This design was run with a modified .lib file in place of the original IHP SG13G2 PDK's. Gate delays, capacitances and power were changed (see the excerpt below), so these are not the results of the original IHP SG13G2. The PDK's .lef, .gds and wire RC files are unchanged.

--- src/rtl/pipeline_hazard_ctrl_pkg.sv ---
// Shared definitions for the pipeline hazard controller: control codes,
// register address width and sequencer state encodings.
package pipeline_hazard_ctrl_pkg;

   // Hazard-control code applied to each pipeline stage register
   localparam int HAZD_CTL_WIDTH = 2;

   localparam logic [HAZD_CTL_WIDTH-1:0] HAZD_CTL_NORMAL = 2'd0;  // load new contents
   localparam logic [HAZD_CTL_WIDTH-1:0] HAZD_CTL_RETRY  = 2'd1;  // hold current contents
   localparam logic [HAZD_CTL_WIDTH-1:0] HAZD_CTL_NO_OP  = 2'd2;  // insert a bubble

   // Register-file address width
   localparam int HAZD_REG_ADDR_WIDTH = 5;

   // Sequencer states
   typedef enum logic [1:0] {
      CTL_ST_RUN      = 2'd0,
      CTL_ST_MEM_WAIT = 2'd1,
      CTL_ST_HALT     = 2'd2
   } ctl_state_e;

endpackage

--- src/rtl/pipeline_hazard_ctrl_load_use_detect.sv ---
// Load-use hazard detection: the instruction in ID reads a register that the
// load currently in EX has not produced yet. Register 0 never creates a hazard.
module pipeline_hazard_ctrl_load_use_detect
   import pipeline_hazard_ctrl_pkg::*;
#(
   parameter int REG_ADDR_WIDTH = HAZD_REG_ADDR_WIDTH
) (
   input  logic [REG_ADDR_WIDTH-1:0] id_rs,
   input  logic [REG_ADDR_WIDTH-1:0] id_rt,
   input  logic                      id_uses_rs,
   input  logic                      id_uses_rt,
   input  logic                      ex_mem_read,
   input  logic [REG_ADDR_WIDTH-1:0] ex_rd,
   output logic                      load_use
);

   logic rd_nonzero;
   logic rs_match;
   logic rt_match;

   // Compare the ID source fields against the EX load destination
   always_comb begin
      rd_nonzero = (ex_rd != '0);
      rs_match   = id_uses_rs && (id_rs == ex_rd);
      rt_match   = id_uses_rt && (id_rt == ex_rd);
      load_use   = ex_mem_read && rd_nonzero && (rs_match || rt_match);
   end

endmodule

--- src/rtl/pipeline_hazard_ctrl.sv ---
// Central hazard sequencer for the 5-stage pipeline. Produces per-stage
// control codes and the PC hold for load-use stalls, multi-cycle memory waits
// (with timeout) and externally requested halts, and counts stall cycles.
module pipeline_hazard_ctrl
   import pipeline_hazard_ctrl_pkg::*;
#(
   parameter int CTL_WIDTH      = HAZD_CTL_WIDTH,
   parameter int REG_ADDR_WIDTH = HAZD_REG_ADDR_WIDTH,
   parameter int MEM_TIMEOUT    = 256,
   parameter int DRAIN_CYCLES   = 4,
   parameter int CNT_WIDTH      = 32
) (
   input  logic                      clk,
   input  logic                      rst_n,
   input  logic [REG_ADDR_WIDTH-1:0] id_rs,
   input  logic [REG_ADDR_WIDTH-1:0] id_rt,
   input  logic                      id_uses_rs,
   input  logic                      id_uses_rt,
   input  logic                      ex_mem_read,
   input  logic [REG_ADDR_WIDTH-1:0] ex_rd,
   input  logic                      mem_req,
   input  logic                      mem_ready,
   input  logic                      halt_req,
   input  logic                      clear_err,
   output logic [CTL_WIDTH-1:0]      if_ctl,
   output logic [CTL_WIDTH-1:0]      id_ctl,
   output logic [CTL_WIDTH-1:0]      ex_ctl,
   output logic [CTL_WIDTH-1:0]      mem_ctl,
   output logic [CTL_WIDTH-1:0]      wb_ctl,
   output logic                      pc_hold,
   output logic                      ignore_no_op,
   output logic                      halted,
   output logic                      mem_timeout,
   output logic [CNT_WIDTH-1:0]      stall_count
);

   localparam int WAIT_W  = $clog2(MEM_TIMEOUT + 1);
   localparam int DRAIN_W = $clog2(DRAIN_CYCLES + 1);

   localparam logic [WAIT_W-1:0]    WAIT_MAX  = WAIT_W'(MEM_TIMEOUT);
   localparam logic [DRAIN_W-1:0]   DRAIN_MAX = DRAIN_W'(DRAIN_CYCLES);
   localparam logic [CTL_WIDTH-1:0] C_NORMAL  = CTL_WIDTH'(HAZD_CTL_NORMAL);
   localparam logic [CTL_WIDTH-1:0] C_RETRY   = CTL_WIDTH'(HAZD_CTL_RETRY);
   localparam logic [CTL_WIDTH-1:0] C_NO_OP   = CTL_WIDTH'(HAZD_CTL_NO_OP);

   // Registered state
   ctl_state_e           state_q,       state_d;
   logic [WAIT_W-1:0]    wait_cnt_q,    wait_cnt_d;
   logic [DRAIN_W-1:0]   drain_cnt_q,   drain_cnt_d;
   logic [CNT_WIDTH-1:0] stall_count_q, stall_count_d;
   logic                 mem_timeout_q, mem_timeout_d;

   // Un-gated decisions for the current cycle
   logic                 load_use;
   logic [CTL_WIDTH-1:0] if_c, id_c, ex_c, mem_c, wb_c;
   logic                 pc_hold_c;
   logic                 ignore_c;
   logic                 halted_c;
   logic                 count_stall;
   logic                 set_timeout;

   pipeline_hazard_ctrl_load_use_detect #(
      .REG_ADDR_WIDTH (REG_ADDR_WIDTH)
   ) u_load_use_detect (
      .id_rs       (id_rs),
      .id_rt       (id_rt),
      .id_uses_rs  (id_uses_rs),
      .id_uses_rt  (id_uses_rt),
      .ex_mem_read (ex_mem_read),
      .ex_rd       (ex_rd),
      .load_use    (load_use)
   );

   // Sequencer: per-stage codes, PC hold and next state from state and inputs
   always_comb begin
      state_d     = state_q;
      wait_cnt_d  = wait_cnt_q;
      drain_cnt_d = drain_cnt_q;
      if_c        = C_NORMAL;
      id_c        = C_NORMAL;
      ex_c        = C_NORMAL;
      mem_c       = C_NORMAL;
      wb_c        = C_NORMAL;
      pc_hold_c   = 1'b0;
      ignore_c    = 1'b0;
      halted_c    = 1'b0;
      count_stall = 1'b0;
      set_timeout = 1'b0;

      unique case (state_q)
         CTL_ST_RUN: begin
            if (mem_req && !mem_ready) begin
               // Freeze everything up to MEM; WB receives a bubble
               if_c        = C_RETRY;
               id_c        = C_RETRY;
               ex_c        = C_RETRY;
               mem_c       = C_RETRY;
               wb_c        = C_NO_OP;
               pc_hold_c   = 1'b1;
               count_stall = 1'b1;
               state_d     = CTL_ST_MEM_WAIT;
               wait_cnt_d  = WAIT_W'(1);
            end else if (halt_req) begin
               // Stop fetching and let the in-flight instructions drain
               if_c        = C_NO_OP;
               pc_hold_c   = 1'b1;
               state_d     = CTL_ST_HALT;
               drain_cnt_d = DRAIN_W'(1);
            end else if (load_use) begin
               // Hold IF/ID one cycle and send a bubble into EX
               if_c        = C_RETRY;
               id_c        = C_RETRY;
               ex_c        = C_NO_OP;
               pc_hold_c   = 1'b1;
               count_stall = 1'b1;
            end
         end

         CTL_ST_MEM_WAIT: begin
            if (mem_ready) begin
               // Access completed: resume, and IF/ID must not take the stale no-op flag
               ignore_c   = 1'b1;
               state_d    = CTL_ST_RUN;
               wait_cnt_d = '0;
            end else if (wait_cnt_q < WAIT_MAX) begin
               if_c        = C_RETRY;
               id_c        = C_RETRY;
               ex_c        = C_RETRY;
               mem_c       = C_RETRY;
               wb_c        = C_NO_OP;
               pc_hold_c   = 1'b1;
               count_stall = 1'b1;
               wait_cnt_d  = wait_cnt_q + WAIT_W'(1);
            end else begin
               // Abandon the access: MEM result is dropped by bubbling WB
               wb_c        = C_NO_OP;
               ignore_c    = 1'b1;
               count_stall = 1'b1;
               set_timeout = 1'b1;
               state_d     = CTL_ST_RUN;
               wait_cnt_d  = '0;
            end
         end

         CTL_ST_HALT: begin
            if_c      = C_NO_OP;
            pc_hold_c = 1'b1;
            halted_c  = (drain_cnt_q == DRAIN_MAX);
            if (!halt_req) begin
               state_d     = CTL_ST_RUN;
               drain_cnt_d = '0;
            end else if (drain_cnt_q < DRAIN_MAX) begin
               drain_cnt_d = drain_cnt_q + DRAIN_W'(1);
            end
         end

         default: begin
            state_d     = CTL_ST_RUN;
            wait_cnt_d  = '0;
            drain_cnt_d = '0;
         end
      endcase
   end

   // Saturating stall counter and sticky timeout flag (set beats clear)
   always_comb begin
      stall_count_d = stall_count_q;
      if (count_stall && (stall_count_q != '1)) begin
         stall_count_d = stall_count_q + CNT_WIDTH'(1);
      end
      mem_timeout_d = mem_timeout_q;
      if (set_timeout) begin
         mem_timeout_d = 1'b1;
      end else if (clear_err) begin
         mem_timeout_d = 1'b0;
      end
   end

   // State and counter registers with asynchronous reset
   always_ff @(posedge clk or negedge rst_n) begin
      if (!rst_n) begin
         state_q       <= CTL_ST_RUN;
         wait_cnt_q    <= '0;
         drain_cnt_q   <= '0;
         stall_count_q <= '0;
         mem_timeout_q <= 1'b0;
      end else begin
         state_q       <= state_d;
         wait_cnt_q    <= wait_cnt_d;
         drain_cnt_q   <= drain_cnt_d;
         stall_count_q <= stall_count_d;
         mem_timeout_q <= mem_timeout_d;
      end
   end

   // While reset is held every stage gets a bubble and the PC is frozen
   always_comb begin
      if (!rst_n) begin
         if_ctl       = C_NO_OP;
         id_ctl       = C_NO_OP;
         ex_ctl       = C_NO_OP;
         mem_ctl      = C_NO_OP;
         wb_ctl       = C_NO_OP;
         pc_hold      = 1'b1;
         ignore_no_op = 1'b0;
         halted       = 1'b0;
      end else begin
         if_ctl       = if_c;
         id_ctl       = id_c;
         ex_ctl       = ex_c;
         mem_ctl      = mem_c;
         wb_ctl       = wb_c;
         pc_hold      = pc_hold_c;
         ignore_no_op = ignore_c;
         halted       = halted_c;
      end
   end

   assign stall_count = stall_count_q;
   assign mem_timeout = mem_timeout_q;

endmodule

--- config.mk ---
export PLATFORM = ihp-sg13g2
export DESIGN_NAME = pipeline_hazard_ctrl
export DESIGN_NICKNAME = d
export VERILOG_FILES = /design/src/rtl/pipeline_hazard_ctrl_pkg.sv /design/src/rtl/pipeline_hazard_ctrl_load_use_detect.sv /design/src/rtl/pipeline_hazard_ctrl.sv
export SDC_FILE = /design/constraint.sdc
export NUM_CORES = 1
export LEC_CHECK = 0
export BUFFER_PORTS_ARGS = -buffer_cell sg13g2_buf_2
export CORE_UTILIZATION = 54
export DETAILED_ROUTE_END_ITERATION = 10
export GPL_ROUTABILITY_DRIVEN = 1
export LIB_FILES = /design/modified/sg13g2_stdcell_typ_1p20V_25C.lib
export PLACE_DENSITY = 0.8
export SLEW_MARGIN = 20
export SYNTH_ARGS = -nofsm -noshare
export SYNTH_HDL_FRONTEND = slang
export SYNTH_HIERARCHICAL = 1
export SYNTH_SLANG_ARGS = --single-unit
--- constraint.sdc ---
create_clock -name clk -period 2.9 [get_ports clk]
set_clock_uncertainty 0.05 [all_clocks]
set_input_delay 0.58 -clock clk [delete_from_list [all_inputs] [get_ports clk]]
set_output_delay 0.58 -clock clk [all_outputs]
set_load 0.1 [all_outputs]
--- ihp-sg13g2_excerpts/config.mk ---
# Some lines of ihp-sg13g2/config.mk
# The design's config.mk overrides what is set with ?=.
export DONT_USE_CELLS += \
sg13g2_lgcp_1 \
sg13g2_sighold \
sg13g2_slgcp_1 \
sg13g2_dfrbp_2
export MIN_ROUTING_LAYER    ?= Metal2
export MAX_ROUTING_LAYER    ?= Metal5
--- ihp-sg13g2_excerpts/tech.lef ---
# Some lines of ihp-sg13g2/lef/sg13g2_tech.lef
LAYER Metal2
  TYPE ROUTING ;
  DIRECTION VERTICAL ;
  PITCH 0.48 ;
  WIDTH 0.20 ;
END Metal2
LAYER Metal3
  TYPE ROUTING ;
  DIRECTION HORIZONTAL ;
  PITCH 0.42 ;
  WIDTH 0.20 ;
END Metal3
LAYER Metal4
  TYPE ROUTING ;
  DIRECTION VERTICAL ;
  PITCH 0.48 ;
  WIDTH 0.20 ;
END Metal4
LAYER Metal5
  TYPE ROUTING ;
  DIRECTION HORIZONTAL ;
  PITCH 0.42 ;
  WIDTH 0.20 ;
END Metal5
# Some lines of ihp-sg13g2/lef/sg13g2_stdcell.lef
SITE CoreSite
  CLASS CORE ;
  SIZE 0.48 BY 3.78 ;
END CoreSite
--- ihp-sg13g2_excerpts/setRC.tcl ---
# Some lines of ihp-sg13g2/setRC.tcl
# Resistance in kohm and capacitance in pF, per um of wire. Final timing uses extracted values instead.
set_layer_rc -layer Metal2 -resistance 2.53519E-03 -capacitance 1.69121E-04
set_layer_rc -layer Metal3 -resistance 1.54329E-03 -capacitance 1.82832E-04
set_layer_rc -layer Metal4 -resistance 6.31424E-04 -capacitance 1.66454E-04
set_layer_rc -layer Metal5 -resistance 6.84051E-04 -capacitance 8.57431E-05
set_wire_rc -signal -resistance 2.07259E-03 -capacitance 1.73072E-04
set_wire_rc -clock -resistance 2.48603E-03 -capacitance 1.44812E-04
--- ihp-sg13g2_excerpts/modified/cells.lib ---
/* modified .lib (not the original values) */
/* Excerpt of the modified library that the flow read. Cells: for some kinds of gate, the type with
   the most instances after synthesis (run 1). It also covers part of the worst setup path after
   synthesis (run 1). Some of that path's arcs have their delay table, with only the index points
   near the path's slews and loads. Where several tables fit an arc's edges, the slowest sets its
   delay; tables that set no delay on this path are left out. The other tables are samples, cut to
   their first index points. Everything else is left out. */
/* /design/modified/sg13g2_stdcell_typ_1p20V_25C.lib (modified) */
library (sg13g2_stdcell_typ_1p20V_25C) {
  delay_model : table_lookup;
  capacitive_load_unit (1,pf);
  leakage_power_unit : "1pW";
  time_unit : "1ns";
  voltage_unit : "1V";
  nom_voltage : 1.2;
  power_lut_template (POWER_7x7ds1) {
    variable_1 : input_transition_time;
    variable_2 : total_output_net_capacitance;
  }
  lu_table_template (TIMING_DELAY_7x7ds1) {
    variable_1 : input_net_transition;
    variable_2 : total_output_net_capacitance;
  }
  power_lut_template (passive_POWER_7x1ds1) {
    variable_1 : input_transition_time;
  }
  cell (sg13g2_a21oi_1) {
    area : 9.072;
    cell_leakage_power : 177.439;
    pin (Y) {
      direction : "output";
      function : "!((A1*A2)+B1)";
      max_capacitance : 0.3;
      timing () {
        related_pin : "A2";
        timing_sense : negative_unate;
        timing_type : combinational;
        cell_rise (TIMING_DELAY_7x7ds1) {
          index_1 ("0.0186, 0.0966");
          index_2 ("0.001, 0.0234, 0.039, 0.0648, 0.108, 0.18");
          values ( \
            "0.0505499, 0.171535, 0.254654, 0.392113, 0.621776, 1.00459", \
            "0.0764745, 0.202066, 0.285315, 0.422727, 0.652747, 1.03562" \
          );
        }
      }
    }
    pin (A1) {
      direction : "input";
      capacitance : 0.00343587;
      rise_capacitance : 0.00340395;
      fall_capacitance : 0.00346779;
    }
    pin (A2) {
      direction : "input";
      capacitance : 0.00347642;
      rise_capacitance : 0.00352923;
      fall_capacitance : 0.0034236;
    }
    pin (B1) {
      direction : "input";
      capacitance : 0.00328125;
      rise_capacitance : 0.00336163;
      fall_capacitance : 0.00320088;
    }
  }
  cell (sg13g2_and2_1) {
    area : 9.072;
    cell_leakage_power : 125.225;
    pin (X) {
      direction : "output";
      function : "(A*B)";
      max_capacitance : 0.3;
      timing () {
        related_pin : "A";
        timing_sense : positive_unate;
        timing_type : combinational;
        cell_rise (TIMING_DELAY_7x7ds1) {
          index_1 ("0.0186, 0.0966");
          index_2 ("0.001, 0.0234");
          values ( \
            "0.0934795, 0.190466", \
            "0.138867, 0.237225" \
          );
        }
      }
    }
    pin (A) {
      direction : "input";
      capacitance : 0.00373756;
      rise_capacitance : 0.00374022;
      fall_capacitance : 0.00373489;
    }
    pin (B) {
      direction : "input";
      capacitance : 0.0037281;
      rise_capacitance : 0.00380656;
      fall_capacitance : 0.00364963;
    }
  }
  cell (sg13g2_buf_1) {
    area : 7.2576;
    cell_leakage_power : 137.896;
    pin (X) {
      direction : "output";
      function : "A";
      max_capacitance : 0.3;
      timing () {
        related_pin : "A";
        timing_sense : positive_unate;
        timing_type : combinational;
        cell_rise (TIMING_DELAY_7x7ds1) {
          index_1 ("0.3294, 0.6408, 1.263, 2.5074");
          index_2 ("0.0648, 0.108");
          values ( \
            "0.432204, 0.595447", \
            "0.494546, 0.657183", \
            "0.583647, 0.746504", \
            "0.714442, 0.877771" \
          );
        }
      }
    }
    pin (A) {
      direction : "input";
      capacitance : 0.00230866;
      rise_capacitance : 0.00233858;
      fall_capacitance : 0.00227873;
    }
  }
  cell (sg13g2_dfrbpq_1) {
    area : 48.9888;
    cell_leakage_power : 791.3;
    pin (Q) {
      direction : "output";
      function : "IQ";
      max_capacitance : 0.3;
      timing () {
        related_pin : "CLK";
        timing_sense : non_unate;
        timing_type : rising_edge;
        cell_rise (TIMING_DELAY_7x7ds1) {
          index_1 ("0.0186, 0.0966");
          index_2 ("0.001, 0.0234, 0.039");
          values ( \
            "0.151623, 0.214909, 0.256926", \
            "0.188067, 0.251911, 0.29404" \
          );
        }
      }
    }
    pin (CLK) {
      direction : "input";
      capacitance : 0.00296356;
      rise_capacitance : 0.0031772;
      fall_capacitance : 0.0027143;
      internal_power () {
        rise_power (passive_POWER_7x1ds1) {
          index_1 ("0.0186, 0.0966, 0.174");
          values ( \
            "0.00751182, 0.00724914, 0.00726709" \
          );
        }
      }
    }
    pin (D) {
      direction : "input";
      capacitance : 0.00151899;
      rise_capacitance : 0.0015082;
      fall_capacitance : 0.0015298;
    }
    pin (RESET_B) {
      direction : "input";
      capacitance : 0.00544273;
      rise_capacitance : 0.00545335;
      fall_capacitance : 0.00543387;
    }
    ff (IQ,IQN) {
      clear : "RESET_B'";
      clocked_on : "CLK";
      next_state : "D";
    }
  }
  cell (sg13g2_inv_1) {
    area : 5.4432;
    cell_leakage_power : 57.9629;
    pin (Y) {
      direction : "output";
      function : "!(A)";
      max_capacitance : 0.3;
      timing () {
        related_pin : "A";
        timing_sense : negative_unate;
        timing_type : combinational;
        cell_rise (TIMING_DELAY_7x7ds1) {
          index_1 ("0.0186, 0.0966");
          index_2 ("0.001, 0.0234");
          values ( \
            "0.0306414, 0.126496", \
            "0.0593518, 0.189795" \
          );
        }
      }
    }
    pin (A) {
      direction : "input";
      capacitance : 0.00384238;
      rise_capacitance : 0.00391173;
      fall_capacitance : 0.00377305;
    }
  }
  cell (sg13g2_mux2_1) {
    area : 18.144;
    cell_leakage_power : 248.802;
    pin (X) {
      direction : "output";
      function : "(!S*A0)+(S*A1)";
      max_capacitance : 0.3;
      timing () {
        related_pin : "A0";
        timing_sense : positive_unate;
        timing_type : combinational;
        cell_rise (TIMING_DELAY_7x7ds1) {
          index_1 ("0.0186, 0.0966");
          index_2 ("0.001, 0.0234");
          values ( \
            "0.0707639, 0.134018", \
            "0.102573, 0.166126" \
          );
        }
      }
    }
    pin (A0) {
      direction : "input";
      capacitance : 0.00419863;
      rise_capacitance : 0.00426275;
      fall_capacitance : 0.0041345;
    }
    pin (A1) {
      direction : "input";
      capacitance : 0.00435576;
      rise_capacitance : 0.00441962;
      fall_capacitance : 0.0042919;
    }
    pin (S) {
      direction : "input";
      capacitance : 0.00762597;
      rise_capacitance : 0.00769585;
      fall_capacitance : 0.00755609;
    }
  }
  cell (sg13g2_nand2_1) {
    area : 7.2576;
    cell_leakage_power : 79.6207;
    pin (Y) {
      direction : "output";
      function : "!(A*B)";
      max_capacitance : 0.3;
      internal_power () {
        related_pin : "B";
        rise_power (POWER_7x7ds1) {
          index_1 ("0.0186, 0.0966");
          index_2 ("0.001, 0.0234");
          values ( \
            "0.00170715, 0.00183627", \
            "0.00157364, 0.00171714" \
          );
        }
      }
    }
    pin (A) {
      direction : "input";
      capacitance : 0.00378057;
      rise_capacitance : 0.00383521;
      fall_capacitance : 0.00372593;
    }
    pin (B) {
      direction : "input";
      capacitance : 0.00390134;
      rise_capacitance : 0.0040558;
      fall_capacitance : 0.00374686;
    }
  }
  cell (sg13g2_nand3_1) {
    area : 9.072;
    pin (Y) {
      direction : "output";
      function : "!(A*B*C)";
      max_capacitance : 0.3;
      timing () {
        related_pin : "B";
        timing_sense : negative_unate;
        timing_type : combinational;
        cell_fall (TIMING_DELAY_7x7ds1) {
          index_1 ("0.0966, 0.174");
          index_2 ("0.001, 0.0234");
          values ( \
            "0.0761289, 0.214142", \
            "0.0925794, 0.244427" \
          );
        }
      }
    }
    pin (A) {
      direction : "input";
      capacitance : 0.0037725;
      rise_capacitance : 0.00381962;
      fall_capacitance : 0.00372538;
    }
    pin (B) {
      direction : "input";
      capacitance : 0.00394243;
      rise_capacitance : 0.00408053;
      fall_capacitance : 0.00380433;
    }
    pin (C) {
      direction : "input";
      capacitance : 0.00390271;
      rise_capacitance : 0.00406133;
      fall_capacitance : 0.0037441;
    }
  }
  cell (sg13g2_nor2_1) {
    area : 7.2576;
    cell_leakage_power : 83.7527;
    pin (Y) {
      direction : "output";
      function : "!(A+B)";
      max_capacitance : 0.3;
    }
    pin (A) {
      direction : "input";
      capacitance : 0.0040441;
      rise_capacitance : 0.0040062;
      fall_capacitance : 0.00408201;
    }
    pin (B) {
      direction : "input";
      capacitance : 0.00388235;
      rise_capacitance : 0.00398038;
      fall_capacitance : 0.0037843;
    }
  }
  cell (sg13g2_nor2b_1) {
    area : 9.072;
    pin (Y) {
      direction : "output";
      function : "!(A+!B_N)";
      max_capacitance : 0.3;
      timing () {
        related_pin : "B_N";
        timing_sense : positive_unate;
        timing_type : combinational;
        cell_rise (TIMING_DELAY_7x7ds1) {
          index_1 ("0.0186, 0.0966, 0.174");
          index_2 ("0.001, 0.0234");
          values ( \
            "0.0805175, 0.227583", \
            "0.11808, 0.265423", \
            "0.142228, 0.289773" \
          );
        }
      }
    }
    pin (A) {
      direction : "input";
      capacitance : 0.00388823;
      rise_capacitance : 0.00398652;
      fall_capacitance : 0.00378994;
    }
    pin (B_N) {
      direction : "input";
      capacitance : 0.00301369;
      rise_capacitance : 0.00305385;
      fall_capacitance : 0.00297353;
    }
  }
  cell (sg13g2_o21ai_1) {
    area : 9.072;
    cell_leakage_power : 148.169;
    pin (Y) {
      direction : "output";
      function : "!((A1+A2)*B1)";
      max_capacitance : 0.3;
      timing () {
        related_pin : "A1";
        timing_sense : negative_unate;
        timing_type : combinational;
        cell_rise (TIMING_DELAY_7x7ds1) {
          index_1 ("0.0186, 0.0966");
          index_2 ("0.001, 0.0234, 0.039");
          values ( \
            "0.0594889, 0.199028, 0.294576", \
            "0.08486, 0.227868, 0.323668" \
          );
        }
      }
    }
    pin (A1) {
      direction : "input";
      capacitance : 0.00431558;
      rise_capacitance : 0.00443415;
      fall_capacitance : 0.00419702;
    }
    pin (A2) {
      direction : "input";
      capacitance : 0.00427597;
      rise_capacitance : 0.00451525;
      fall_capacitance : 0.00403668;
    }
    pin (B1) {
      direction : "input";
      capacitance : 0.00410833;
      rise_capacitance : 0.00422351;
      fall_capacitance : 0.00399314;
    }
  }
  cell (sg13g2_or3_2) {
    area : 14.5152;
    cell_leakage_power : 134.604;
    pin (X) {
      direction : "output";
      function : "(A+B+C)";
      max_capacitance : 0.6;
      timing () {
        related_pin : "A";
        timing_sense : positive_unate;
        timing_type : combinational;
        cell_rise (TIMING_DELAY_7x7ds1) {
          index_1 ("0.0186, 0.0966, 0.174");
          index_2 ("0.001, 0.0468, 0.078");
          values ( \
            "0.0982987, 0.195526, 0.25351", \
            "0.156083, 0.254244, 0.31206", \
            "0.197484, 0.298321, 0.35597" \
          );
        }
      }
    }
    pin (A) {
      direction : "input";
      capacitance : 0.00307697;
      rise_capacitance : 0.00308684;
      fall_capacitance : 0.00306709;
    }
    pin (B) {
      direction : "input";
      capacitance : 0.00300063;
      rise_capacitance : 0.00304203;
      fall_capacitance : 0.00295923;
    }
    pin (C) {
      direction : "input";
      capacitance : 0.00285208;
      rise_capacitance : 0.00296905;
      fall_capacitance : 0.00273512;
    }
  }
  cell (sg13g2_tielo) {
    area : 7.2576;
    cell_leakage_power : 65.3682;
    pin (L_LO) {
      direction : "output";
      function : "0";
    }
  }
  cell (sg13g2_xnor2_1) {
    area : 14.5152;
    cell_leakage_power : 222.034;
    pin (Y) {
      direction : "output";
      function : "!(A^B)";
      max_capacitance : 0.3;
      internal_power () {
        related_pin : "B";
        rise_power (POWER_7x7ds1) {
          index_1 ("0.0186, 0.0966, 0.174");
          index_2 ("0.001, 0.0234");
          values ( \
            "0.0047728, 0.00475296", \
            "0.00457048, 0.00466507", \
            "0.00457383, 0.00467344" \
          );
        }
      }
    }
    pin (A) {
      direction : "input";
      capacitance : 0.00837647;
      rise_capacitance : 0.00842592;
      fall_capacitance : 0.00832701;
    }
    pin (B) {
      direction : "input";
      capacitance : 0.00758158;
      rise_capacitance : 0.00761332;
      fall_capacitance : 0.00754984;
    }
  }
  cell (sg13g2_xor2_1) {
    area : 14.5152;
    pin (X) {
      direction : "output";
      function : "(A^B)";
      max_capacitance : 0.3;
      timing () {
        related_pin : "A";
        timing_sense : positive_unate;
        timing_type : combinational;
        when : "!B";
        cell_fall (TIMING_DELAY_7x7ds1) {
          index_1 ("0.0186, 0.0966, 0.174");
          index_2 ("0.001, 0.0234");
          values ( \
            "0.0859038, 0.146206", \
            "0.11425, 0.175546", \
            "0.133303, 0.196297" \
          );
        }
      }
    }
    pin (A) {
      direction : "input";
      capacitance : 0.00856045;
      rise_capacitance : 0.00866234;
      fall_capacitance : 0.00845855;
    }
    pin (B) {
      direction : "input";
      capacitance : 0.00765206;
      rise_capacitance : 0.00777299;
      fall_capacitance : 0.00753113;
    }
  }
}
# results with the modified .lib
# Use of the excerpt's cells after synthesis (run 1)
# cell_type n total_area_um2
set synth_cells_by_type {}
lappend synth_cells_by_type {dfrbpq_1 47 2302.5}
lappend synth_cells_by_type {nand2_1 31 225.0}
lappend synth_cells_by_type {xnor2_1 23 333.8}
lappend synth_cells_by_type {nor2_1 21 152.4}
lappend synth_cells_by_type {nand3_1 18 163.3}
lappend synth_cells_by_type {xor2_1 17 246.8}
lappend synth_cells_by_type {a21oi_1 15 136.1}
lappend synth_cells_by_type {inv_1 12 65.3}
lappend synth_cells_by_type {and2_1 10 90.7}
lappend synth_cells_by_type {o21ai_1 10 90.7}
lappend synth_cells_by_type {nor2b_1 6 54.4}
lappend synth_cells_by_type {buf_1 5 36.3}
lappend synth_cells_by_type {mux2_1 3 54.4}
lappend synth_cells_by_type {or3_2 1 14.5}
lappend synth_cells_by_type {tielo 1 7.3}
lappend synth_cells_by_type {{types not in the excerpt (15)} 56 642.3}
lappend synth_cells_by_type {{all cells} 276 4615.8}

# Cell delays on the worst setup path before layout (run 1)
# Ideal clock, no wire load.
dict set report synth_launch {
  kind {in2out}
  port_arrival_ns 0.5800
}
# cell_type arc edges input_transition_ns fanout load_cap_pF cell_delay_ns
set synth_arcs {}
lappend synth_arcs {xor2_1 {A -> X} {fall -> fall} 0.0000 1 0.0078 0.0972}
lappend synth_arcs {nor4_2 {A -> Y} {fall -> rise} 0.0616 1 0.0041 0.1610}
lappend synth_arcs {nand3_1 {B -> Y} {rise -> fall} 0.1120 1 0.0034 0.0946}
lappend synth_arcs {a21oi_1 {A2 -> Y} {fall -> rise} 0.0610 2 0.0070 0.0978}
lappend synth_arcs {nor2b_1 {B_N -> Y} {rise -> rise} 0.0804 2 0.0077 0.1544}
lappend synth_arcs {nand3_1 {B -> Y} {rise -> fall} 0.0981 2 0.0072 0.1146}
lappend synth_arcs {a21oi_1 {A2 -> Y} {fall -> rise} 0.0883 2 0.1023 0.6193}
lappend synth_arcs {buf_1 {A -> X} {rise -> rise} 0.8149 1 0.1000 0.6520}
dict set report synth_capture {
  t_arrival_ns 2.5709
  t_required_ns 2.2700
  setup_slack_ns -0.3009
}

# results with the modified .lib
==> impl_summary.log, run 1 <==
[metrics] run status: finished, final reports clean
[metrics] Hold-fix buffers, CTS: 0
[metrics] most common library cell in the layout ignoring fill and taps: buf_2
[metrics] FF/Latch Area: approximately 2300 sq um
[metrics] sink count of the clock tree: between 40 and 50
[metrics] area of the core: about 8400 sq um
[metrics] Slew HR: 82.6%
[metrics] worst slew pin tran: 0.437 ns
[metrics] die width: around 130 microns
[metrics] overall routed net length: approximately 8200 microns
[metrics] count of final hold-check violations: 0
[metrics] summed instance area of the synthesized netlist: 4620 sq um
[metrics] largest buffer count on any clock path: 2
[metrics] critical path's slowest cell: buf_2
[metrics] pre-CTS setup slack: between 0.2 and 0.3 ns
[metrics] First DRT Iteration DRCs: roughly 110
[metrics] sum of overflow across all layers after global routing: 0
[metrics] dominant synthesized flop cell: dfrbpq_1
[metrics] synth warn: 4
[metrics] I/O pin total: 70
[metrics] kind of cell adding the most delay to the critical path: simple AND/OR/NAND/NOR gates
[metrics] RSZ-0062 raised after global routing: no
[metrics] # setup viols final: 0
[metrics] count of mapped cells out of synthesis: between 200 and 300
[metrics] leading post-synthesis cells by cell area: dfrbpq_1 (50%), xnor2_1 (7.2%), xor2_1 (5.3%)
[metrics] initial core utilization: 55.2%
[metrics] count of fill cells added during filler insertion: 416
[metrics] Site Rows: 24
[metrics] max-capacitance violation count: 0
[metrics] final HPWL from detailed placement: 6630 microns
[metrics] Clock Pin Slew Worst Setup and Hold Paths: roughly 0.060 ns
[metrics] area grow syn2layout: 18.0%
[metrics] final weighted congestion in routability-driven placement: ~0.58
[metrics] antenna violations before repair: 0
[metrics] Total Die Area: 16200 sq um
[metrics] root buffer cell: buf_4
[metrics] Layout Cell Area excl Fill: 5450 sq um
[metrics] worst min path class: reg2reg
[metrics] post-CTS resize count: 0
[metrics] Synth Net Count: 300
[metrics] total global routing track utilization: about 7.4%
[metrics] number of global-route vias before repair: 2241
[metrics] critical path class: in2out
[metrics] ordered cell list for the critical path: buf_2, xor2_1, nor4_2, nand3_1, a21oi_1, nor2b_1, nand3_1, a21oi_1, buf_2
[metrics] number of port buffers: about 70
[metrics] CTS tree: done
[metrics] Buffers & Inverters on Critical Path: 2
[metrics] TritonCTS buffer count: 9
[metrics] wire length of the first global-routing pass: approximately 13000 microns
[metrics] share of post-route cells with drive strength above 1: between 20% and 30%
[metrics] router iterations before antenna repair: 4
[metrics] Req. time, crit path: about 2.3 ns
[metrics] standard cell area after detailed placement: roughly 5300 sq um
[metrics] tap cell count: 0
[metrics] post-layout minimum cycle time: 2.64 ns
[metrics] count of vias placed by the detailed router: 2115
[metrics] final routed DRC violation total: 0
[metrics] maximum number of pins on one net before global-route repair: 9
[metrics] sequential element share of the synthesized area: 49.9%
[metrics] element type at the critical path end: primary output
[metrics] Cell variety after synth: 30
[metrics] overall die height: around 130 microns
[metrics] average wire length per cell after detail routing: about 23 microns
[metrics] Total Power Consumption: 1.34 mW
[metrics] drt via density: 5.86
[metrics] most frequent cells in the layout: buf_2 (68), dfrbpq_1 (47), nand2_1 (31), xnor2_1 (23), nor2_1 (21)
[metrics] ANT nets after route: 0
[metrics] library cell occupying the most area in the post-synthesis netlist: dfrbpq_1
[metrics] R2R Setup Slk: 1.00 ns
[metrics] Power Dens Cells: ~250 nW/um^2
[metrics] area share of the largest cell type after synthesis: around half
[metrics] Yosys reg bits: between 40 and 50
[metrics] type of origin of the critical path: input port
[metrics] worst-path maximum fanout: 3
[metrics] worst voltage drop across the vdd grid: about 3100 uV
[metrics] post-layout net count: 386
[metrics] Tcrit/Tclk final: about 91%
[metrics] count of H-tree levels built during CTS: 3
[metrics] Post-Syn Area per Cell: roughly 17 sq um
[metrics] area taken by multi-input logic gates: approximately 2200 sq um
[metrics] final sum of negative setup slack: 0 ns
[metrics] leak pwr: ~250 nW
[metrics] number of setup buffers added after CTS: 0
[metrics] maximum frequency from static timing analysis: about 0.38 GHz
[metrics] fin worst setup slack: roughly 0.26 ns
[metrics] data arrival time at the worst-slack endpoint: 2.01 ns
[metrics] pins over their fanout limit: 0
[metrics] Slowest Stage Delay on Critical Path: between 0.3 and 0.4 ns
[metrics] ant diodes: 0
[metrics] clock latency on the worst-skew pair: approximately 0.33 ns
[metrics] number of pins exceeding their max-slew limit in the final report: 0
worst paths after layout:
kind	startpoint	end	depth (start not counted)
hold reg to reg	stall_count[5]	stall_count[5]	1
setup reg to reg	stall_count[23]	stall_count[8]	5
setup / recovery	ex_rd[4]	if_ctl[0]	9
max in group asynchronous	rst_n	stall_count[4]	5
min in group asynchronous	rst_n	wait_cnt_q[5]	2
hold / removal	stall_count[5]	stall_count[5]	1
cells by family (layout without fill, tap and decap cells):
kind of cell           count (synthesis)  in the layout  synth area share [%]
AND/OR/NAND/NOR                      138            138                  27.9
other                                  1              1                 0.157
multiplexers                           3              3                  1.18
buffers and inverters                 20            105                  2.91
flip-flops                            47             47                  49.9
XOR/XNOR                              40             40                  12.6
AO/OA/AOI/OAI                         27             27                  5.42
state kept, by name, indices dropped and copies added (netlist names):
| signal | flops |
|---|---|
| stall_count | 32 |
| drain_cnt_q | 3 |
| state_q | 2 |
| wait_cnt_q | 9 |
| mem_timeout | 1 |
synthesized netlist by cell type (2+ instances only):
cell type / number
a21oi_1: 15
nand2_1: 31
nor4_1: 9
o21ai_1: 10
nor2b_1: 6
xor2_1: 17
and4_1: 3
buf_1: 5
nand3_1: 18
dfrbpq_1: 47
inv_1: 12
nor3_1: 13
nor2_1: 21
xnor2_1: 23
mux2_1: 3
and2_1: 10
and3_1: 2
buf_2: 2
nor4_2: 4
nand4_1: 11
nand2b_1: 5
power breakdown:
part	internal (mW)	switching (mW)
combinational	0.0809	0.289
sequential	0.651	0.0584
clock	0.122	0.137
cell type report:
cell class,count,share of cell area (%)
Inverter,12,1.20
Sequential cell,47,42.3
Tie cell,1,0.133
Clock buffer,10,2.56
Multi-Input combinational cell,208,39.9
Timing Repair Buffer,83,14.0
per-stage QoR:
stage          instances  utilization (%)  hold slack (ns)
2_1_floorplan        276                -            0.222
3_3_place_gp         351             63.5            0.234
3_5_place_dp         351             63.5            0.234
4_1_cts              361             65.2            0.252
5_1_grt              361             65.2            0.268
6_report             361             65.2            0.250
routing by layer:
metal | wire length (microns) | vias to the layer above | track usage, %
Metal1 | - | 1153 | -
Metal2 | 4350 | 923 | 18.7
Metal3 | 3670 | 39 | 11.6
Metal4 | 212 | 0 | 0.147
Metal5 | 0 | - | 0
Power figures use the tool's default switching activity.
==> run 2, diff against run 1 <==
--- a/config.mk
+++ b/config.mk
@@ -11,6 +11,7 @@
 export GPL_ROUTABILITY_DRIVEN = 1
 export LIB_FILES = /design/modified/sg13g2_stdcell_typ_1p20V_25C.lib
 export PLACE_DENSITY = 0.8
+export RECOVER_POWER = 25
 export SLEW_MARGIN = 20
 export SYNTH_ARGS = -nofsm -noshare
 export SYNTH_HDL_FRONTEND = slang
# results with the modified .lib
==> impl_summary.log, run 2 (same netlist as run 1, synthesis figures left out) <==
[metrics] number of pins exceeding their max-slew limit in the final report: 0 (unchanged)
[metrics] Req. time, crit path: 2.27 ns (about the same)
[metrics] critical path's slowest cell: buf_2
[metrics] post-layout minimum cycle time: 2.65 ns (+0.00356 ns)
[metrics] type of origin of the critical path: input port
[metrics] final routed DRC violation total: 0 (unchanged)
[metrics] final HPWL from detailed placement: 6630 microns (unchanged)
[metrics] worst min path class: reg2reg
[metrics] Post-Place Cells: 351 (unchanged)
[metrics] area of the core: 8360 sq um (unchanged)
[metrics] overall routed net length: 8210 microns (-0.21%)
[metrics] Buffers & Inverters on Critical Path: 2 (unchanged)
[metrics] max-capacitance violation count: 0 (unchanged)
[metrics] # setup viols final: 0 (unchanged)
[metrics] wire length of the first global-routing pass: 13500 microns (unchanged)
[metrics] TritonCTS buffer count: 9 (unchanged)
[metrics] switching fraction of total power: 36.2% (about the same)
[metrics] post-layout net count: 386 (unchanged)
[metrics] sequential cell fraction of total power: 53.0% (about the same)
[metrics] net switching power of the design: 484 uW (about the same)
[metrics] ordered cell list for the critical path: buf_2, xor2_1, nor4_2, nand3_1, a21oi_1, nor2b_1, nand3_1, a21oi_1, buf_2
[metrics] antenna violations before repair: 0 (unchanged)
[metrics] most common library cell in the layout ignoring fill and taps: buf_2
[metrics] number of port buffers: 68 (unchanged)
[metrics] Total Die Area: 16200 sq um (unchanged)
[metrics] share of post-route cells with drive strength above 1: 21.6% (-1.4 points)
[metrics] pins over their fanout limit: 0 (unchanged)
[metrics] count of H-tree levels built during CTS: 3 (unchanged)
[metrics] I/O pin total: 70 (unchanged)
[metrics] initial core utilization: 55.2% (unchanged)
[metrics] Worst Setup SP: ex_rd[4]
[metrics] Slew HR: 77.1% (-5.5 points)
[metrics] ant diodes: 0 (unchanged)
[metrics] worst slew pin tran: 0.574 ns (+0.137 ns)
[metrics] pre-CTS setup slack: 0.253 ns (unchanged)
[metrics] count of final hold-check violations: 0 (unchanged)
[metrics] die width: 127 microns (unchanged)
[metrics] Tcrit/Tclk final: 91.3% (+0.12 points)
[metrics] sum of overflow across all layers after global routing: 0 (unchanged)
[metrics] RSZ-0062 raised after global routing: no
[metrics] final weighted congestion in routability-driven placement: 0.579 (unchanged)
[metrics] root buffer cell: buf_4
[metrics] number of setup buffers added after CTS: 0 (unchanged)
[metrics] run status: finished, final reports clean
[metrics] total global routing track utilization: 7.39% (unchanged)
[metrics] most frequent cells in the layout: buf_2 (63), dfrbpq_1 (47), nand2_1 (31), xnor2_1 (23), nor2_1 (21)
[metrics] ANT nets after route: 0 (unchanged)
[metrics] critical path class: in2out
[metrics] Reg-to-Reg Start: stall_count[23]
[metrics] worst voltage drop across the vdd grid: 3160 uV (+0.34%)
[metrics] data arrival time at the worst-slack endpoint: 2.02 ns (about the same)
[metrics] core occupancy in the finished layout: 65.1% (-0.11 points)
[metrics] Slowest Stage Delay on Critical Path: 0.34 ns (about the same)
[metrics] maximum frequency from static timing analysis: 0.378 GHz (-0.13%)
[metrics] count of vias placed by the detailed router: 2126 (+0.52%)
[metrics] kind of cell adding the most delay to the critical path: simple AND/OR/NAND/NOR gates
[metrics] maximum number of pins on one net before global-route repair: 9 (unchanged)
[metrics] post-CTS resize count: 0 (unchanged)
[metrics] tap cell count: 0 (unchanged)
[metrics] flip-flop count of the largest register, all copies and words added: 32 (unchanged)
[metrics] worst-path maximum fanout: 3 (unchanged)
[metrics] count of fill cells added during filler insertion: 419 (+0.72%)
[metrics] First DRT Iteration DRCs: 114 (+0.88%)
[metrics] number of global-route vias before repair: 2241 (unchanged)
[metrics] Clock Pin Slew Worst Setup and Hold Paths: 0.06 ns (about the same)
[metrics] final sum of negative setup slack: 0 ns (unchanged)
[metrics] Hold-fix buffers, CTS: 0 (unchanged)
[metrics] clock latency on the worst-skew pair: 0.33 ns (about the same)
[metrics] drt via density: 5.89 (+0.52%)
[metrics] share of power burned in the clock network: 19.4% (about the same)
[metrics] overall die height: 127 microns (unchanged)
[metrics] area grow syn2layout: 17.8%
[metrics] leak pwr: 250 nW (-0.19%)
[metrics] average wire length per cell after detail routing: 22.7 microns (-0.21%)
[metrics] router iterations before antenna repair: 4 (unchanged)
[metrics] total internal power: 854 uW (about the same)
[metrics] CTS tree: done
[metrics] startpoint of the tightest hold check path: stall_count[5]
[metrics] fin worst setup slack: 0.252 ns (-0.00356 ns)
[metrics] combinational share of power: 27.6% (about the same)
[metrics] Site Rows: 24 (unchanged)
[metrics] element type at the critical path end: primary output
[metrics] largest buffer count on any clock path: 2 (unchanged)
[metrics] Power Dens Cells: 246 nW/um^2 (+0.13%)
[metrics] non-filler instance count after layout: 361 (unchanged)
[metrics] sink count of the clock tree: 47 (unchanged)
-- run 2: area by class of cell --
class | instances | area [sq um] | area share (%)
tie cells | 1 | 7.26 | 0.133
inverters | 12 | 65.3 | 1.20
repair buffers | 83 | 753 | 13.8
multi-input cells | 208 | 2170 | 39.9
clock buffers | 10 | 140 | 2.57
flip-flops and latches | 47 | 2300 | 42.3
-- run 2: worst register-to-register path, delay by kind of cell (launching register included) --
| family | cells | stage delay, ns |
|---|---|---|
| DFF | 1 | 0.25 |
| xor gates and xnor gates | 1 | 0.13 |
| and+or+nand+nor | 4 | 1.36 |
-- run 2: path summary, 6_finish.rpt --
path / end / slack [ns] / cells after the start
worst min-delay path: stall_count[5] / 0.25 / 1
max in group asynchronous: stall_count[4] / 0.96 / 5
min in group asynchronous: wait_cnt_q[5] / 0.80 / 2
worst min register to register: stall_count[5] / 0.25 / 1
worst max-delay path: if_ctl[0] / 0.25 / 9
worst max register to register: stall_count[8] / 1.00 / 5
-- run 2: per-layer routing --
layer   vias up  global-route usage (%)  wire (microns)
Metal1     1153                       -               -
Metal2      929                    18.7            4300
Metal3       44                    11.6            3680
Metal4        0                   0.147             225
Metal5        -                       0               0
-- run 2: through the flow --
step | hold WS (ns) | cell area [sq um] | total power [mW]
CTS | 0.252 | 5450 | 1.35
global placement | 0.234 | 5310 | 1.08
detailed placement | 0.234 | 5310 | 1.09
finish | 0.250 | 5440 | 1.34
floorplan | 0.222 | 4620 | 0.996
global route | 0.268 | 5440 | 1.40
-- run 2: power by group through the flow --
stage | sequential, mW | clock [mW] | combinational, mW
floorplan | 0.875 | 0 | 0.121
global placement | 0.718 | 0 | 0.366
detailed placement | 0.721 | 0 | 0.372
CTS | 0.711 | 0.267 | 0.373
global route | 0.719 | 0.291 | 0.390
finish | 0.709 | 0.259 | 0.369
==> run 3, diff against run 2 <==
--- a/config.mk
+++ b/config.mk
@@ -6,11 +6,11 @@
 export NUM_CORES = 1
 export LEC_CHECK = 0
 export BUFFER_PORTS_ARGS = -buffer_cell sg13g2_buf_2
-export CORE_UTILIZATION = 54
+export CORE_UTILIZATION = 39
 export DETAILED_ROUTE_END_ITERATION = 10
 export GPL_ROUTABILITY_DRIVEN = 1
 export LIB_FILES = /design/modified/sg13g2_stdcell_typ_1p20V_25C.lib
-export PLACE_DENSITY = 0.8
+export PLACE_DENSITY = 0.6
 export RECOVER_POWER = 25
 export SLEW_MARGIN = 20
 export SYNTH_ARGS = -nofsm -noshare
==> constraint.sdc (replaced) <==
create_clock -name clk -period 3 [get_ports clk]
set_clock_uncertainty 0.05 [all_clocks]
set_input_delay 0.6 -clock clk [delete_from_list [all_inputs] [get_ports clk]]
set_output_delay 0.6 -clock clk [all_outputs]
set_load 0.1 [all_outputs]
# results with the modified .lib
==> impl_summary.log, run 3 (same netlist as run 1, synthesis figures left out) <==
[metrics] maximum frequency from static timing analysis: about 0.37 GHz
[metrics] Slew HR: 77.0% (-0.082 points)
[metrics] worst voltage drop across the vdd grid: 3050 uV (-3.4%)
[metrics] share of post-route cells with drive strength above 1: 20.1% (-1.5 points)
[metrics] final HPWL from detailed placement: 6850 microns (+3.4%)
[metrics] maximum number of pins on one net before global-route repair: 9 (unchanged)
[metrics] final routed DRC violation total: 0 (unchanged)
[metrics] Req. time, crit path: 2.35 ns (+0.08 ns)
[metrics] Metal3 routed WL: 4150 microns (+13%)
[metrics] wire length the detailed router placed on Metal2: 4160 microns (-3.3%)
[metrics] R2R Setup Slk: 1.07 ns (+0.07 ns)
[metrics] # setup viols final: 0 (unchanged)
[metrics] critical path's slowest cell: a21oi_1
[metrics] Hold-fix buffers, CTS: 0 (unchanged)
[metrics] worst slew pin tran: 0.576 ns (+0.00205 ns)
[metrics] switching fraction of total power: 36.3% (+0.075 points)
[metrics] Buffers & Inverters on Critical Path: 2 (unchanged)
[metrics] post-CTS resize count: 0 (unchanged)
[metrics] count of cells along the worst hold path: 1 (unchanged)
[metrics] final weighted congestion in routability-driven placement: 0.584 (+0.88%)
[metrics] critical path class: in2out
[metrics] Clock Pin Slew Worst Setup and Hold Paths: 0.07 ns (about the same)
[metrics] count of vias placed by the detailed router: 2117 (-0.42%)
[metrics] TritonCTS buffer count: 9 (unchanged)
[metrics] share of power burned in the clock network: 19.6% (+0.2 points)
[metrics] number of port buffers: 68 (unchanged)
[metrics] area taken by multi-input logic gates: 2170 sq um (unchanged)
[metrics] antenna violations before repair: 0 (unchanged)
[metrics] kind of cell adding the most delay to the critical path: simple AND/OR/NAND/NOR gates
[metrics] I/O pin total: 70 (unchanged)
[metrics] router iterations before antenna repair: 4 (unchanged)
[metrics] ant diodes: 0 (unchanged)
[metrics] largest buffer count on any clock path: 2 (unchanged)
[metrics] most frequent cells in the layout: buf_2 (53), dfrbpq_1 (47), nand2_1 (31), buf_1 (27), xnor2_1 (23)
[metrics] drt via density: 5.83 (-0.97%)
[metrics] number of global-route vias before repair: 2246 (+0.22%)
[metrics] count of H-tree levels built during CTS: 3 (unchanged)
[metrics] wire length of the first global-routing pass: 13600 microns (+0.69%)
[metrics] most common library cell in the layout ignoring fill and taps: buf_2
[metrics] run status: finished, final reports clean
[metrics] Tcrit/Tclk final: 89.9%
[metrics] count of fill cells added during filler insertion: 677 (+62%)
[metrics] Slowest Stage Delay on Critical Path: 0.27 ns (-0.07 ns)
[metrics] initial core utilization: 40.2% (-15 points)
[metrics] sequential cell fraction of total power: 52.5% (-0.5 points)
[metrics] ANT nets after route: 0 (unchanged)
[metrics] tap cell count: 0 (unchanged)
[metrics] element type at the critical path end: primary output
[metrics] area of the core: 11500 sq um (+37%)
[metrics] post-layout net count: 388 (+0.52%)
[metrics] pins over their fanout limit: 0 (unchanged)
[metrics] RSZ-0062 raised after global routing: no
[metrics] sink count of the clock tree: 47 (unchanged)
[metrics] Total Power Consumption: 1.30 mW (-2.7%)
[metrics] area grow syn2layout: 21.4%
[metrics] total global routing track utilization: 5.73% (-1.7 points)
[metrics] depth of the worst register-to-register path: 7 (+2)
[metrics] First DRT Iteration DRCs: 93 (-18%)
[metrics] number of pins exceeding their max-slew limit in the final report: 0 (unchanged)
[metrics] clock latency on the worst-skew pair: 0.33 ns (about the same)
[metrics] startpoint of the tightest hold check path: stall_count[9]
[metrics] ordered cell list for the critical path: buf_2, xor2_1, nor4_2, nand3_1, a21oi_1, nor2b_1, nand3_1, a21oi_1, buf_16
[metrics] flip-flop count of the largest register, all copies and words added: 32 (unchanged)
[metrics] post-layout minimum cycle time: approximately 2.7 ns
[metrics] core occupancy in the finished layout: 48.8% (-16 points)
[metrics] sum of overflow across all layers after global routing: 0 (unchanged)
[metrics] type of origin of the critical path: input port
[metrics] wire length on Metal4: 41 microns (-82%)
[metrics] Reg-to-Reg Start: state_q[0]
[metrics] worst min path class: reg2reg
[metrics] root buffer cell: buf_4
[metrics] endpoint of the worst hold-timing path: stall_count[9]
[metrics] overall routed net length: 8340 microns (+1.6%)
[metrics] die width: 144 microns (+13%)
[metrics] net switching power of the design: 472 uW (-2.5%)
[metrics] Total Die Area: 20700 sq um (+27%)
[metrics] average wire length per cell after detail routing: 23.0 microns (+1.1%)
[metrics] total internal power: 829 uW (-2.9%)
[metrics] overall die height: 144 microns (+13%)
[metrics] data arrival time at the worst-slack endpoint: 2.05 ns (+0.03 ns)
[metrics] FF/Latch Area: 2300 sq um (unchanged)
[metrics] worst-path maximum fanout: 3 (unchanged)
[metrics] Site Rows: 28 (+17%)
[metrics] count of final hold-check violations: 0 (unchanged)
[metrics] number of logic stages on the critical path including buffering: 9 (unchanged)
[metrics] max-capacitance violation count: 0 (unchanged)
[metrics] Power Dens Cells: 232 nW/um^2 (-5.6%)
[metrics] endpoint of the most critical register-to-register path: stall_count[28]
[metrics] combinational share of power: 27.9% (+0.3 points)
[metrics] number of setup buffers added after CTS: 0 (unchanged)
[metrics] leak pwr: 457 nW (+83%)
[metrics] CTS tree: done
## run 3: cell types whose count changed in the layout (fill, tap and decap cells not counted), sizes merged
cell and delta:
buf +2
## run 3: worst max path at each step
stage / start / endpoint / slack, ns
finish: ex_rd[3] / id_ctl[0] / 0.30
global route: ex_rd[2] / id_ctl[0] / 0.14
CTS: ex_rd[3] / id_ctl[0] / 0.29
detailed placement: ex_rd[3] / stall_count[28] / 0.25
global placement: ex_rd[1] / stall_count[28] / 0.32
floorplan: rst_n / mem_ctl[0] / -0.22
## run 3: area by class of cell
cell class,count,share of cell area (%)
clock buffers,10,2.49
inverters,12,1.17
multi-input cells,208,38.8
flip-flops and latches,47,41.1
tie cells,1,0.129
repair buffers,85,16.4
## run 3: layer usage
metal / share of wire (%) / global-route usage (%) / vias up
Metal4: 0.49 / 0 / 0
Metal5: 0 / 0 / -
Metal3: 50 / 10.2 / 13
Metal2: 50 / 13.0 / 949
Metal1: - / - / 1155
## run 3: power by group through the flow
stage                     sequential [mW]  combinational [mW]  clock (mW)
after floorplan                     0.846               0.117           0
final                               0.684               0.362       0.255
after CTS                           0.686               0.371       0.261
after detailed placement            0.696               0.370           0
after global placement              0.695               0.367           0
after global routing                0.691               0.384       0.287
## run 3: per-stage QoR
| step | hold WS (ns) | instance area, sq um | worst slack [ns] | instances | setup TNS (ns) |
|---|---|---|---|---|---|
| floorplan | 0.222 | 4620 | -0.221 | 276 | -0.545 |
| global placement | 0.235 | 5480 | 0.317 | 353 | 0 |
| detailed placement | 0.237 | 5480 | 0.245 | 353 | 0 |
| CTS | 0.254 | 5620 | 0.286 | 363 | 0 |
| global route | 0.277 | 5600 | 0.142 | 363 | 0 |
| finish | 0.247 | 5600 | 0.302 | 363 | 0 |
## run 3: worst reg2reg max path, delay by kind of cell (launching register included)
kind / cells / stage delay [ns]
xor gates and xnor gates: 1 / 0.11
AOI/OAI and AO/OA: 1 / 0.13
DFF: 1 / 0.24
buffers and inverters: 2 / 0.50
and+or+nand+nor: 3 / 0.80
